`config.mk`:
```
export PLATFORM = ihp-sg13g2
export DESIGN_NAME = seg7_scan_flat
export DESIGN_NICKNAME = d
export VERILOG_FILES = /design/src/rtl/seg7_if.sv /design/src/rtl/seg7_scan.sv /design/src/flat_wrapper.sv
export SDC_FILE = /design/constraint.sdc
export NUM_CORES = 1
export LEC_CHECK = 0
export ABC_CLOCK_PERIOD_IN_PS = 3760
export BUFFER_PORTS_ARGS = -buffer_cell sg13g2_buf_2
export CAP_MARGIN = 20
export CORE_MARGIN = 30
export CORE_UTILIZATION = 35
export DETAILED_ROUTE_END_ITERATION = 10
export PLACE_DENSITY_LB_ADDON = 0.2
export SYNTH_ARGS = -nofsm -noshare
export SYNTH_HDL_FRONTEND = slang
export SYNTH_SLANG_ARGS = --single-unit
```
`constraint.sdc`:
```
create_clock -name clk -period 3.76 [get_ports clk]
set_input_delay 0.752 -clock clk [delete_from_list [all_inputs] [get_ports clk]]
set_output_delay 0.752 -clock clk [all_outputs]
set_load 0.02 [all_outputs]
```
`src/rtl/seg7_if.sv`:
```
// Display-side bundle for seg7_scan: value/enable in, anode/segment drive out.
interface seg7_if;
  logic [31:0] data;
  logic [7:0]  digit_en;
  logic [7:0]  an;
  logic [6:0]  seg;
  logic        frame_start;

  modport master (output data, digit_en, input an, seg, frame_start);
  modport slave  (input data, digit_en, output an, seg, frame_start);
endinterface

```
`src/rtl/seg7_scan.sv`:
```
// Time-multiplexed 8-digit common-anode hex display driver with internal scan prescaler.
// Optional leading-zero blanking is built when SEG7_LZB_EN is defined.
module seg7_scan #(
  parameter int unsigned SCAN_DIV = 100_000,
  parameter int unsigned DIGITS   = 8
) (
  input  logic  clk,
  input  logic  rst,
  seg7_if.slave bus
);
  localparam logic [31:0] DIV_M1 = 32'(SCAN_DIV - 1);

  logic [31:0]     cnt;
  logic [2:0]      idx;
  logic [7:0][3:0] data_l;
  logic [7:0]      en_l;
  logic [7:0]      an_q;
  logic [6:0]      seg_q;
  logic            fs_q;

  logic            tick;
  logic [7:0][3:0] cur_data;
  logic [7:0]      cur_en;
  logic [3:0]      nib;
  logic            lit;

  function automatic logic [6:0] hex7(input logic [3:0] n);
    case (n)
      4'h0: hex7 = 7'b1000000;  4'h1: hex7 = 7'b1111001;
      4'h2: hex7 = 7'b0100100;  4'h3: hex7 = 7'b0110000;
      4'h4: hex7 = 7'b0011001;  4'h5: hex7 = 7'b0010010;
      4'h6: hex7 = 7'b0000010;  4'h7: hex7 = 7'b1111000;
      4'h8: hex7 = 7'b0000000;  4'h9: hex7 = 7'b0010000;
      4'hA: hex7 = 7'b0001000;  4'hB: hex7 = 7'b0000011;
      4'hC: hex7 = 7'b1000110;  4'hD: hex7 = 7'b0100001;
      4'hE: hex7 = 7'b0000110;  default: hex7 = 7'b0001110;
    endcase
  endfunction

  assign tick = (cnt == DIV_M1);

  // Digit 0 reads the live inputs so the frame it starts is already the new frame.
  always_comb begin
    cur_data = (idx == 3'd0) ? bus.data     : data_l;
    cur_en   = (idx == 3'd0) ? bus.digit_en : en_l;
    nib      = cur_data[idx];
    lit      = cur_en[idx];
`ifdef SEG7_LZB_EN
    begin
      logic [2:0] top;
      top = 3'd0;
      for (int k = 1; k < 8; k++)
        if (cur_data[k] != 4'h0) top = 3'(k);
      if (idx > top) lit = 1'b0;
    end
`endif
  end

  always_ff @(posedge clk) begin
    if (rst) begin
      cnt    <= '0;
      idx    <= '0;
      data_l <= '0;
      en_l   <= '0;
      an_q   <= 8'hFF;
      seg_q  <= 7'h7F;
      fs_q   <= 1'b0;
    end else begin
      cnt  <= tick ? '0 : cnt + 32'd1;
      fs_q <= 1'b0;
      if (tick) begin
        if (idx == 3'd0) begin
          data_l <= bus.data;
          en_l   <= bus.digit_en;
        end
        an_q  <= lit ? ~(8'b1 << idx) : 8'hFF;
        seg_q <= lit ? hex7(nib) : 7'h7F;
        fs_q  <= (idx == 3'd0);
        idx   <= idx + 3'd1;
      end
    end
  end

  assign bus.an          = an_q;
  assign bus.seg         = seg_q;
  assign bus.frame_start = fs_q;
endmodule

```
`src/flat_wrapper.sv`:
```
// flat-port wrapper written by rule: the top's interface ports become plain ports
module seg7_scan_flat 
#(
  parameter int unsigned SCAN_DIV = 100_000,
  parameter int unsigned DIGITS   = 8
)
  (clk, rst, bus_data, bus_digit_en, bus_an, bus_seg, bus_frame_start);
  seg7_if bus_i ();
  input  logic clk;
  input  logic rst;
  input wire logic [$bits(bus_i.data)-1:0] bus_data;
  input wire logic [$bits(bus_i.digit_en)-1:0] bus_digit_en;
  output wire logic [$bits(bus_i.an)-1:0] bus_an;
  output wire logic [$bits(bus_i.seg)-1:0] bus_seg;
  output wire logic [$bits(bus_i.frame_start)-1:0] bus_frame_start;
  assign bus_i.data = bus_data;
  assign bus_i.digit_en = bus_digit_en;
  assign bus_an = bus_i.an;
  assign bus_seg = bus_i.seg;
  assign bus_frame_start = bus_i.frame_start;
  seg7_scan #(.SCAN_DIV(SCAN_DIV), .DIGITS(DIGITS)) u_core (.clk(clk), .rst(rst), .bus(bus_i));
endmodule
```
* After elaboration in Yosys (flattened, before gate mapping) *
Memories as Yosys holds them, arrays and structs flattened.
Cells that the tools add are included.

storage, ports and cells
  output and inout bits = 16
  input bits = 42
  word-level logic and storage cells = 33
  memories = 1
  memory bits (read-only) = 112
  register bits after elaboration = 91

memories
  name              words  bits a word  read ports  clocked after memory_dff  wr ports  line             RTL
  (name not given)  16     7            1           0                         0         seg7_scan.sv:28  case (n)

cells by class
  equal/unequal tests = 1
  $add $sub $neg = 2
  order comparisons = 1
  bitwise logic cells = 2
  multiplexer cells = 8
  shifts and indexed selects = 1
  reductions and logical operators = 3

operators with widths
  operator                                                                       count
  32-bit by 1-bit adder with 32-bit output (second input constant)               1
  32-bit by 17-bit == test with 1-bit output (second input constant)             1
  32-bit 2-to-1 mux                                                              1
  8-bit 2-to-1 mux                                                               2
  4-bit binary-select mux with 3-bit select                                      1
  8-bit inverter                                                                 1
  1-bit by 3-bit left shift with 8-bit output (first input constant)             1
  7-bit 2-to-1 mux                                                               1
  3-bit by 4-bit less-than comparator with 1-bit output (second input constant)  1
  4-bit 2-to-1 mux                                                               1
  2-bit OR reduction                                                             2
  3-bit by 1-bit adder with 3-bit output (second input constant)                 1
  1-bit binary-select mux with 3-bit select                                      1
  3-bit logical NOT                                                              1
  1-bit 2-to-1 mux                                                               1
  1-bit inverter                                                                 1

* Depth between registers and ports, before layout *
Gate-level depths: netlist of the first run.
An unclocked memory read counts as a cell.

  depth in word-level cells = 6
  gate-level depth with buffers = 10
  mapped depth without buffers = 6

* Least setup slack after synthesis of the first run *
Ideal clock, no wire load.

  kind = input-to-reg
  start point = in bus_data[0]
  end point = reg u_core.seg_q[5] (netlist: u_core.bus.seg[5])
  library setup time = 125 ps
  arrival time = 1547 ps
  stages on the path = 7
  path buffers = 1
  setup slack = 2088 ps
  data required time = 3635 ps
  cells stage by stage = mux2_1 > a221oi_1 > or2_1 > buf_2 > a221oi_1 > a221oi_1 > a21oi_1

between the ends
  word-level cells in the longest chain between the ends = 5

ends and longest elaborated chain
  item                                       line                RTL
  from (decl)                                flat_wrapper.sv:11  input wire logic [$bits(bus_i.data)-1:0] bus_data;
  32-bit 2-to-1 mux                          seg7_scan.sv:44     cur_data = (idx == 3'd0) ? bus.data : data_l;
  4-bit binary-select mux with 3-bit select  seg7_scan.sv:46     nib = cur_data[idx];
  4-bit 2-to-1 mux (implied by the code)     seg7_scan.sv:46
  memory read 16 x 7 bit                     n/a
  7-bit 2-to-1 mux                           seg7_scan.sv:77     seg_q <= lit ? hex7(nib) : 7'h7F;
  to (signal assigned)                       seg7_scan.sv:77
  to (decl)                                  seg7_scan.sv:18     logic [6:0] seg_q;

Every way passes these cells. The select of a mux whose other input is x is not followed.
A chain may end at the register's enable or synchronous reset.

* Worst setup path after layout of the first run *
  start point = reg u_core.idx[0]
  end point = reg u_core.seg_q[0] (netlist: u_core.bus.seg[0])

between the ends
  word-level cells in the longest chain between the ends = 6
  elaborated cells on any way between the ends = 9
  classes of those cells = mux: 7; reduce/logical: 1; memory: 1

ends and longest elaborated chain
  item                                       line                              RTL
  from (decl)                                seg7_scan.sv:14                   logic [2:0] idx;
  from (signal assigned)                     seg7_scan.sv:79                   idx <= idx + 3'd1;
  3-bit logical NOT                          seg7_scan.sv:44, seg7_scan.sv:45
  32-bit 2-to-1 mux                          seg7_scan.sv:44
  4-bit binary-select mux with 3-bit select  seg7_scan.sv:46
  4-bit 2-to-1 mux (implied by the code)     seg7_scan.sv:46
  memory read 16 x 7 bit                     n/a
  7-bit 2-to-1 mux (*)                       seg7_scan.sv:77

Mark *: on every way between the ends. The rest lies on a longest branch, timed or not. The select of a mux whose other input is x is not followed.

==> results of run 1 <==
==> cells by family after synthesis <==
kind of cell | synth area share [%]
compound gates | 8.623
xor+xnor | 5.849
buf+inv | 6.065
flops | 49.94
mux | 4.645
other cells | 0.08602
simple gates | 24.80
==> power by group <==
group	internal, mW	total, mW	switching [mW]
registers	1.22	1.22	0.00161
logic	0.0222	0.0545	0.0322
clock network	0.645	0.942	0.297
==> sequential cells by signal, indices dropped and copies added, names as in the netlist <==
name / cells
u_core.bus.seg: 7
u_core.cnt: 32
u_core.data_l: 28
u_core.idx: 3
u_core.en_l: 7
u_core.bus.frame_start: 1
u_core.bus.an: 8
==> worst paths after layout <==
path,startpoint,endpoint,slack [ns],cells past startpoint
worst min register to register,u_core.data_l[31],u_core.data_l[31],0.29,2
worst min-delay path,u_core.data_l[31],u_core.data_l[31],0.29,2
worst max register to register,u_core.idx[0],u_core.bus.seg[0],2.05,7
worst max-delay path,u_core.idx[0],u_core.bus.seg[0],2.05,7
==> cell type report <==
cell class / instances / area share [%]
Multi-Input combinational cell: 369 / 36.48
Tie cell: 86 / 6.146
Clock buffer: 17 / 7.379
Inverter: 11 / 0.5896
Sequential cell: 86 / 41.49
Timing Repair Buffer: 89 / 7.379
Clock inverter: 10 / 0.5360
==> stage by stage <==
stage	power (mW)	utilization [%]	hold WS [ns]	setup WS [ns]	cell area, sq um
2_1_floorplan	1.264	-	0.2725	2.088	9054
3_3_place_gp	1.283	39.04	0.2833	1.912	9351
3_5_place_dp	1.283	39.04	0.2870	1.886	9351
4_1_cts	2.237	42.40	0.2956	2.015	10160
5_1_grt	2.284	42.40	0.3051	1.840	10160
6_report	2.216	42.40	0.2917	2.050	10160
==> critical path, stage by stage (launching register included) <==
cell	delay (ns)
dfrbpq_1	0.26
buf_1	0.22
nor2b_1	0.25
a221oi_1	0.16
or2_1	0.19
a221oi_1	0.26
a221oi_1	0.15
o21ai_1	0.10
==> cell usage in the layout (no fill, tap or decap), drive strengths merged <==
cell and instances:
buf 106, nand2 90, dfrbpq 86, tiehi 86, nor2 59, a21oi 47
inv 21, xnor2 18, nand4 17, nand3 16, xor2 16, o21ai 15
nor4 13, nand2b 12, nor3 10, mux2 9, and2 8, a221oi 8
or2 6, mux4 6, and4 5, nor2b 4, or3 3, a21o 3
and3 2, a22oi 1, or4 1
==> layer usage <==
layer | vias up | GRT usage (%)
Metal3 | 41 | 7.918
Metal1 | 2024 | -
Metal4 | 0 | 0
Metal5 | - | 0
Metal2 | 1648 | 12.14
==> results_dict.tcl, run 1 <==
set metrics [dict create \
    fin_skew_ns 0.004159 \
    power_density_nw_per_um2 218.2 \
    fin_nets 702 \
    finalSetupViolCount 0 \
    io_pins 58 \
    place.gp.congestion 0.5138 \
    maxCapViolCount 0 \
    multi_input_area_sq_um 3705 \
    setup.worst_path.end_class "flip-flop" \
    numPortBuffers 57 \
    cts-root-buf "buf_8" \
    max_slew_margin_pct 88.18 \
    ys.warnings.count 1 \
    yosysSeqAreaShare_pct 49.94 \
    grt_usage_pct 4.904 \
    synth_area_leader_cell "dfrbpq_1" \
    grt_max_degree 17 \
    required_ns 3.93 \
    nFillCells 1501 \
    ys.flop_type "dfrbpq_1" \
    worstMarginPinSlew_ns 0.2965 \
    start_util_pct 35.22 \
    drc 0 \
    critPathKind "reg -> reg" \
    status "complete, but fails checks" \
    wl_per_cell_um 24.18 \
    dpl.cell_count 641 \
    timing.setup.tns_ns 0 \
    drt-metal2-wl_um 8791 \
    cts_resized 0 \
    yosysMostFrequentCell "nand2_1" \
    drive_above_1_share_pct 11.53 \
    viasPerCell 5.558 \
    drv_fanout 1 \
    maxUsedRoutingLayer "Metal4" \
    fin_cells 668 \
    syn_avg_cell_area_sq_um 16.45 \
    dp_hpwl_um 12690 \
    fmax_ghz 0.5848 \
    area_delta_synth_final_pct 20.37 \
    critPathLaunchType "flip-flop" \
    ir_drop_mv 5.357 \
    drt-initial-drc-count 164 \
    period_share_pct 45.48 \
    overflow 0 \
    antenna_found_initial 0 \
    crit_arrival_ns 1.88 \
    die_w_um 215.3 \
    yosys-top-cells-area "dfrbpq_1, nand2_1, nor2_1" \
    grt_pass1_vias 3969 \
    crit_fanout 8 \
    ant_nets 0 \
    worstHoldPathType "reg -> reg" \
    yosys-top-cells-count "nand2_1, dfrbpq_1, nor2_1" \
    synth.distinct_cells 32 \
    synth_area_sq_um 8437 \
    cts_setup_buffers 0 \
    grt_pass1_wl_um 25390 \
    violations "fanout limit" \
    fp.coreArea_sq_um 23950 \
    p_leak_nw 901.4 \
    numCtsBuffers 17 \
    wl_metal3_um 7167 \
    first_pass_iters 4 \
    rsz0062_at_grt "false" \
    clock_latency_ns 0.30 \
    synth_seq_cells 86 \
    cts_htree_levels 4 \
    num_tap_cells 0 \
    vias 3713 \
    regArea_sq_um 4213 \
    synth_cells 513 \
    row_count 41 \
    dr_wl_metal4_um 194 \
    fin_crit_ns 1.710 \
    clkTransAtPathRegs_ns 0.03 \
    wl_um 16150 \
    hold_buffers 0 \
    die_area_sq_um 46340 \
    cts_buffer_depth 2 \
    die_height_um 215.3 \
    hold_viol 0 \
    cts_tree "built" \
    finalMaxSlewViolations 0 \
    n_antenna_cell 0 \
    netlist.area_leader.share_pct 49.94 \
    clkSinkCount 86 \
]
Note: power is estimated with default switching activity, not from simulation.
==> run 2, diff against run 1 <==
--- a/config.mk
+++ b/config.mk
@@ -5,7 +5,8 @@
 export SDC_FILE = /design/constraint.sdc
 export NUM_CORES = 1
 export LEC_CHECK = 0
-export ABC_CLOCK_PERIOD_IN_PS = 3760
+export ABC_AREA = 1
+export ABC_CLOCK_PERIOD_IN_PS = 1600
 export BUFFER_PORTS_ARGS = -buffer_cell sg13g2_buf_2
 export CAP_MARGIN = 20
 export CORE_MARGIN = 30
==> constraint.sdc (replaced) <==
create_clock -name clk -period 1.6 [get_ports clk]
set_input_delay 0.32 -clock clk [delete_from_list [all_inputs] [get_ports clk]]
set_output_delay 0.32 -clock clk [all_outputs]
set_load 0.02 [all_outputs]
==> run 2 against run 1 <==
The flow finishes with violations (fanout limit, setup timing). Global-route usage rose by 0.52 points. Sequential share of layout area shrank 4.7 points. Worst hold slack worse by 0.098 ns. Clock skew up 0.0053 ns. Utilization rose by 7.9 points.
==> results_dict.tcl, run 2 <==
set metrics [dict create \
    status "complete, but fails checks" \
    violations "fanout limit, setup timing" \
    row_count 40 \
    nFillCells 1389 \
    synth.distinct_cells 26 \
    die_area_sq_um 45410 \
    synth_area_leader_cell "dfrbpq_1" \
    ys.flop_type "dfrbpq_1" \
    r2r.worst_path.cells 14 \
    fmax_ghz 0.5882 \
    yosys-top-cells-count "dfrbpq_1, nand2_1, inv_1" \
    crit_path_start "u_core.cnt[0]" \
    die_w_um 213.1 \
    numCtsBuffers 17 \
    setup.worst_path.end_class "flip-flop" \
    critPathLaunchType "flip-flop" \
    synth_cells 575 \
    syn_avg_cell_area_sq_um 14.27 \
    ant_nets 0 \
    ys.warnings.count 1 \
    num_tap_cells 0 \
    fin_nets 905 \
    start_util_pct 35.54 \
    synth_compound_gate_area_share_pct 14.30 \
    rsz0062_at_grt "true" \
    max_slew_margin_pct 91.59 \
    clkSinkCount 87 \
    worst_path_max_delay_cell "dfrbpq_2" \
    finalMaxSlewViolations 0 \
    dp_hpwl_um 14150 \
    maxCapViolCount 0 \
    grt_pass1_wl_um 28230 \
    wl_um 18190 \
    power_density_nw_per_um2 459.4 \
    synthMuxAreaShare_pct 0 \
    n_antenna_cell 0 \
    final_cell_mix "buf_1, tiehi, inv_1, dfrbpq_1, o21ai_1" \
    first_pass_iters 4 \
    yosys-top-cells-area "dfrbpq_1, o21ai_1, nand2_1" \
    fin_skew_ns 0.009435 \
    numPortBuffers 57 \
    timing.setup.tns_ns -0.8040 \
    grt_max_degree 17 \
    die_height_um 213.1 \
    fin_crit_ns 1.700 \
    yosysMostFrequentCell "dfrbpq_1" \
    fin_ws_ns -0.1000 \
    largest_register_ff_count 32 \
    drt-initial-drc-count 187 \
    cts_tree "built" \
    largest_registers "u_core.cnt (32), u_core.data_l (28)" \
    synth_seq_cells 87 \
    vias 4542 \
    fp.coreArea_sq_um 23080 \
    path_cells "nand2_2, nor3_2, nand4_1, nor3_2, nand4_1, buf_2, nor3_2, nand4_1, buf_4, nor2_2, nand2_2, nor2_2, xnor2_1, nor2_1" \
    hold_viol 0 \
    timing.hold.ws_ns 0.1934 \
    clock_latency_ns 0.30 \
    worstMarginPinSlew_ns 0.2109 \
    ir_drop_mv 5.043 \
    worstHoldPathType "in -> reg" \
    viasPerCell 5.221 \
    netlist.area_leader.share_pct 51.96 \
    p_leak_nw 775.7 \
    critPathKind "reg -> reg" \
    antenna_found_initial 0 \
    crit_arrival_ns 1.88 \
    drv_fanout 1 \
    overflow 0 \
    drive_above_1_share_pct 18.97 \
    drc 0 \
    yosysSeqAreaShare_pct 51.96 \
    synth-simple-area-share_pct 25.73 \
    crit_fanout 4 \
    grt_pass1_vias 4714 \
    area_delta_synth_final_pct 41.54 \
    synth_comb_area_leader "simple AND/OR/NAND/NOR gates" \
    post-route-util_pct 50.31 \
    slowest_delay_ns 0.19 \
    cts_htree_levels 4 \
    synth_area_sq_um 8203 \
    ff2ff_setup_slack_ns -0.10 \
    place.gp.congestion 0.4979 \
    cp-endpoint "u_core.cnt[28]" \
    finalPower_mw 5.334 \
    mostFrequentLayoutCell "buf_1" \
    grt_usage_pct 5.426 \
    finalSetupViolCount 15 \
    period_share_pct 106.3 \
    synth_xor_area_share_pct 0.1770 \
    hold_buffers 0 \
    rr_endpoint "u_core.cnt[28]" \
    cts-root-buf "buf_8" \
    io_pins 58 \
    wl_per_cell_um 20.91 \
    cts_buffer_depth 2 \
    required_ns 1.78 \
    clkTransAtPathRegs_ns 0.03 \
    regMostFlops "u_core.cnt" \
    worstReg2RegStart "u_core.cnt[0]" \
]
## run 2: worst min-delay path by stage
stage                            startpoint           endpoint  cells past startpoint
after global placement    u_core.bus.seg[5]  u_core.bus.seg[5]                      2
after global routing           bus_data[19]  u_core.data_l[19]                      3
after CTS                      bus_data[19]  u_core.data_l[19]                      3
final                          bus_data[19]  u_core.data_l[19]                      3
after detailed placement  u_core.bus.seg[3]  u_core.bus.seg[3]                      2
after floorplan               u_core.cnt[0]      u_core.cnt[0]                      1
## run 2: critical path, delay by kind of cell (launching register included)
| kind | cells | cell delay, ns |
|---|---|---|
| buffers and inverters | 2 | 0.23 |
| AND/OR/NAND/NOR | 11 | 1.05 |
| flip-flops | 1 | 0.19 |
| XOR/XNOR | 1 | 0.11 |
## run 2: cell type report
class                      instances  area, sq um  share of cell area [%]
clock inverter                     9        48.99                  0.4219
tie                               87        631.4                   5.438
sequential                        87         4269                   36.77
clock buffer                      17        749.3                   6.454
inverter                          82        457.2                   3.938
timing repair buffer             208         1974                   17.00
multi-input combinational        380         3480                   29.97
## run 2: kinds of logic after synthesis
| group | Yosys count |
|---|---|
| buffers and inverters | 107 |
| and+or+nand+nor | 254 |
| xor gates and xnor gates | 1 |
| other | 1 |
| AOI/OAI and AO/OA | 125 |
| DFF | 87 |
## run 2: timing repair
action	CTS	global route
setup buffers	11	18
setup endpoints to repair	15	83
pin swaps	5	17
resized for setup	26	49
## run 2: layer usage
| layer | track usage [%] | wire, um | vias to the layer above |
|---|---|---|---|
| Metal1 | - | - | 2445 |
| Metal2 | 12.92 | 9584 | 2012 |
| Metal3 | 9.114 | 8191 | 85 |
| Metal4 | 0.05795 | 412 | 0 |
| Metal5 | 0 | 0 | - |
## run 2: where the power goes
group          switching (mW)  total (mW)  internal, mW
clock                   0.699        2.21          1.51
sequential            0.00177        2.90          2.90
combinational           0.125       0.223        0.0977
total                   0.826        5.33          4.51
## run 2: through the flow
step / area [sq um] / setup slack (ns) / std cells
finish: 11610 / -0.1000 / 870
detailed placement: 10240 / -0.1201 / 821
global placement: 10240 / -0.1028 / 821
global route: 11610 / -0.2734 / 870
CTS: 11260 / -0.09104 / 858
floorplan: 8838 / -0.2235 / 661
==> run 3, diff against run 2 <==
--- a/config.mk
+++ b/config.mk
@@ -16,3 +16,4 @@
 export SYNTH_ARGS = -nofsm -noshare
 export SYNTH_HDL_FRONTEND = slang
 export SYNTH_SLANG_ARGS = --single-unit
+export TNS_END_PERCENT = 10
==> run 3 against run 2 <==
The run still ends with fanout limit, setup timing unresolved. Die area unchanged. Worst hold slack got worse by 0.0027 ns. Clock skew fell by 0.0031 ns. Fmax fell by 0.71%. Clock-buffer cell count is the same. Cell area down 3.0%. Largest cell class unchanged. Largest power group unchanged. Highest routed layer is now Metal5.
==> results_dict.tcl, run 3 (synthesis results as in run 2) <==
set metrics [dict create \
    status "complete, but fails checks" \
    violations "fanout limit, setup timing" \
    p_sw_share_pct 15.41 \
    cts_htree_levels 4 \
    fin_crit_ns 1.712 \
    worstMarginPinSlew_ns 0.2472 \
    p_leak_nw 785.3 \
    grt_pass1_wl_um 27480 \
    hold_viol 0 \
    largest_registers "u_core.cnt (32), u_core.data_l (28)" \
    hold_start "rst" \
    drc 0 \
    intPower_mw 4.495 \
    crit_path_start "u_core.cnt[0]" \
    die_area_sq_um 45410 \
    critPathKind "reg -> reg" \
    drv_fanout 1 \
    fp.coreArea_sq_um 23080 \
    cts-root-buf "buf_8" \
    dp_hpwl_um 14070 \
    period_share_pct 107.0 \
    wl_per_cell_um 20.83 \
    cts_buffer_depth 2 \
    slowest_delay_ns 0.19 \
    die_w_um 213.1 \
    grt_usage_pct 5.226 \
    max_slew_margin_pct 90.14 \
    dr_wl_metal4_um 290 \
    num_tap_cells 0 \
    pre_cts_slack_ns -0.1440 \
    power_density_nw_per_um2 471.9 \
    start_util_pct 35.54 \
    finalSetupViolCount 12 \
    critPathTopFamily "simple AND/OR/NAND/NOR gates" \
    ant_nets 0 \
    numCtsBuffers 17 \
    fin_skew_ns 0.006316 \
    final_cell_mix "buf_1, inv_1, tiehi" \
    row_count 40 \
    n_antenna_cell 0 \
    crit_fanout 4 \
    clkSinkCount 87 \
    worst_path_max_delay_cell "dfrbpq_2" \
    crit_arrival_ns 1.89 \
    fin_nets 884 \
    worstHoldPathType "in -> reg" \
    setup.worst_path.end_class "flip-flop" \
    post-route-util_pct 48.80 \
    grt_max_degree 17 \
    wl_um 17680 \
    drt-initial-drc-count 254 \
    worstReg2RegStart "u_core.cnt[0]" \
    numPortBuffers 57 \
    clkTransAtPathRegs_ns 0.03 \
    grt_pass1_vias 4594 \
    rsz0062_at_grt "true" \
    vias 4339 \
    clock_latency_ns 0.30 \
    fmax_ghz 0.5841 \
    finalMaxSlewViolations 0 \
    wl_metal3_um 8040 \
    place.gp.congestion 0.5081 \
    path_buf_inv 2 \
    nFillCells 1432 \
    path_cells "nand2_2, nor3_2, nand4_1, nor3_2, nand4_1, buf_2, nor3_2, nand4_1, buf_4, nor2_2, nand2_2, nor2_2, nand3_1, nor2b_1" \
    cts_tree "built" \
    largest_register_ff_count 32 \
    required_ns 1.78 \
    regArea_sq_um 4273 \
    p_seq_share_pct 54.5 \
    first_pass_iters 4 \
    drt-metal2-wl_um 9332 \
    comb_power_share_pct 3.8 \
    die_height_um 213.1 \
    multi_input_area_sq_um 3433 \
    regMostFlops "u_core.cnt" \
    area_delta_synth_final_pct 37.29 \
    critPathLaunchType "flip-flop" \
    p_sw_mw 0.8189 \
    ir_drop_mv 12.42 \
    clockPowerShare_pct 41.6 \
    overflow 0 \
    mostFrequentLayoutCell "buf_1" \
    viasPerCell 5.111 \
    fin_ws_ns -0.1121 \
    antenna_found_initial 0 \
    io_pins 58 \
    maxCapViolCount 0 \
    drive_above_1_share_pct 18.02 \
]
-- run 3: changes by cell type in the layout (fill, tap and decap cells not counted), sizes merged --
cell and change:
buf -21
-- run 3: per-stage QoR --
step / instances / TNS (ns) / power, mW / cell area, sq um / hold slack, ns
6_report: 849 / -0.8100 / 5.315 / 11260 / 0.1907
5_1_grt: 849 / -3.453 / 5.470 / 11260 / 0.1901
4_1_cts: 839 / -1.075 / 5.353 / 10990 / 0.1790
3_5_place_dp: 813 / -1.486 / 3.109 / 10180 / 0.2857
3_3_place_gp: 813 / -0.6582 / 3.108 / 10180 / 0.2781
2_1_floorplan: 661 / -1.582 / 3.020 / 8827 / 0.2590
-- run 3: layout make-up --
cell class / instances / share of cell area (%)
clock buffer: 17 / 6.654
clock inverter: 9 / 0.4350
inverter: 82 / 4.028
multi-input combinational: 380 / 30.48
sequential: 87 / 37.94
tie: 87 / 5.607
timing repair buffer: 187 / 14.85
-- run 3: path summary, 6_finish.rpt --
kind | end | slack, ns | cells after the start
max | u_core.cnt[31] | -0.11 | 14
min | u_core.idx[2] | 0.19 | 2
max reg2reg | u_core.cnt[31] | -0.11 | 14
min reg2reg | u_core.bus.seg[3] | 0.29 | 2
-- run 3: power groups by stage --
stage          Sequential [mW]  Clock (mW)  Combinational, mW
3_3_place_gp              2.92           0              0.185
4_1_cts                   2.90        2.27              0.188
2_1_floorplan             2.92           0             0.0977
6_report                  2.90        2.21              0.204
3_5_place_dp              2.92           0              0.186
5_1_grt                   2.90        2.34              0.229
-- run 3: routing by layer --
layer	share of wire (%)	vias to the layer above	GRT usage, %
Metal3	45	67	8.872
Metal4	1.6	4	0
Metal1	-	2398	-
Metal2	53	1870	12.38
Metal5	0.11	-	0
-- run 3: timing repair --
action                     in CTS  in global routing
pin swaps                       1                  9
setup buffers                   0                 10
setup endpoints to repair      16                 70
gates cloned                    0                  0
resized for setup               6                 45
hold buffers                    0                  0
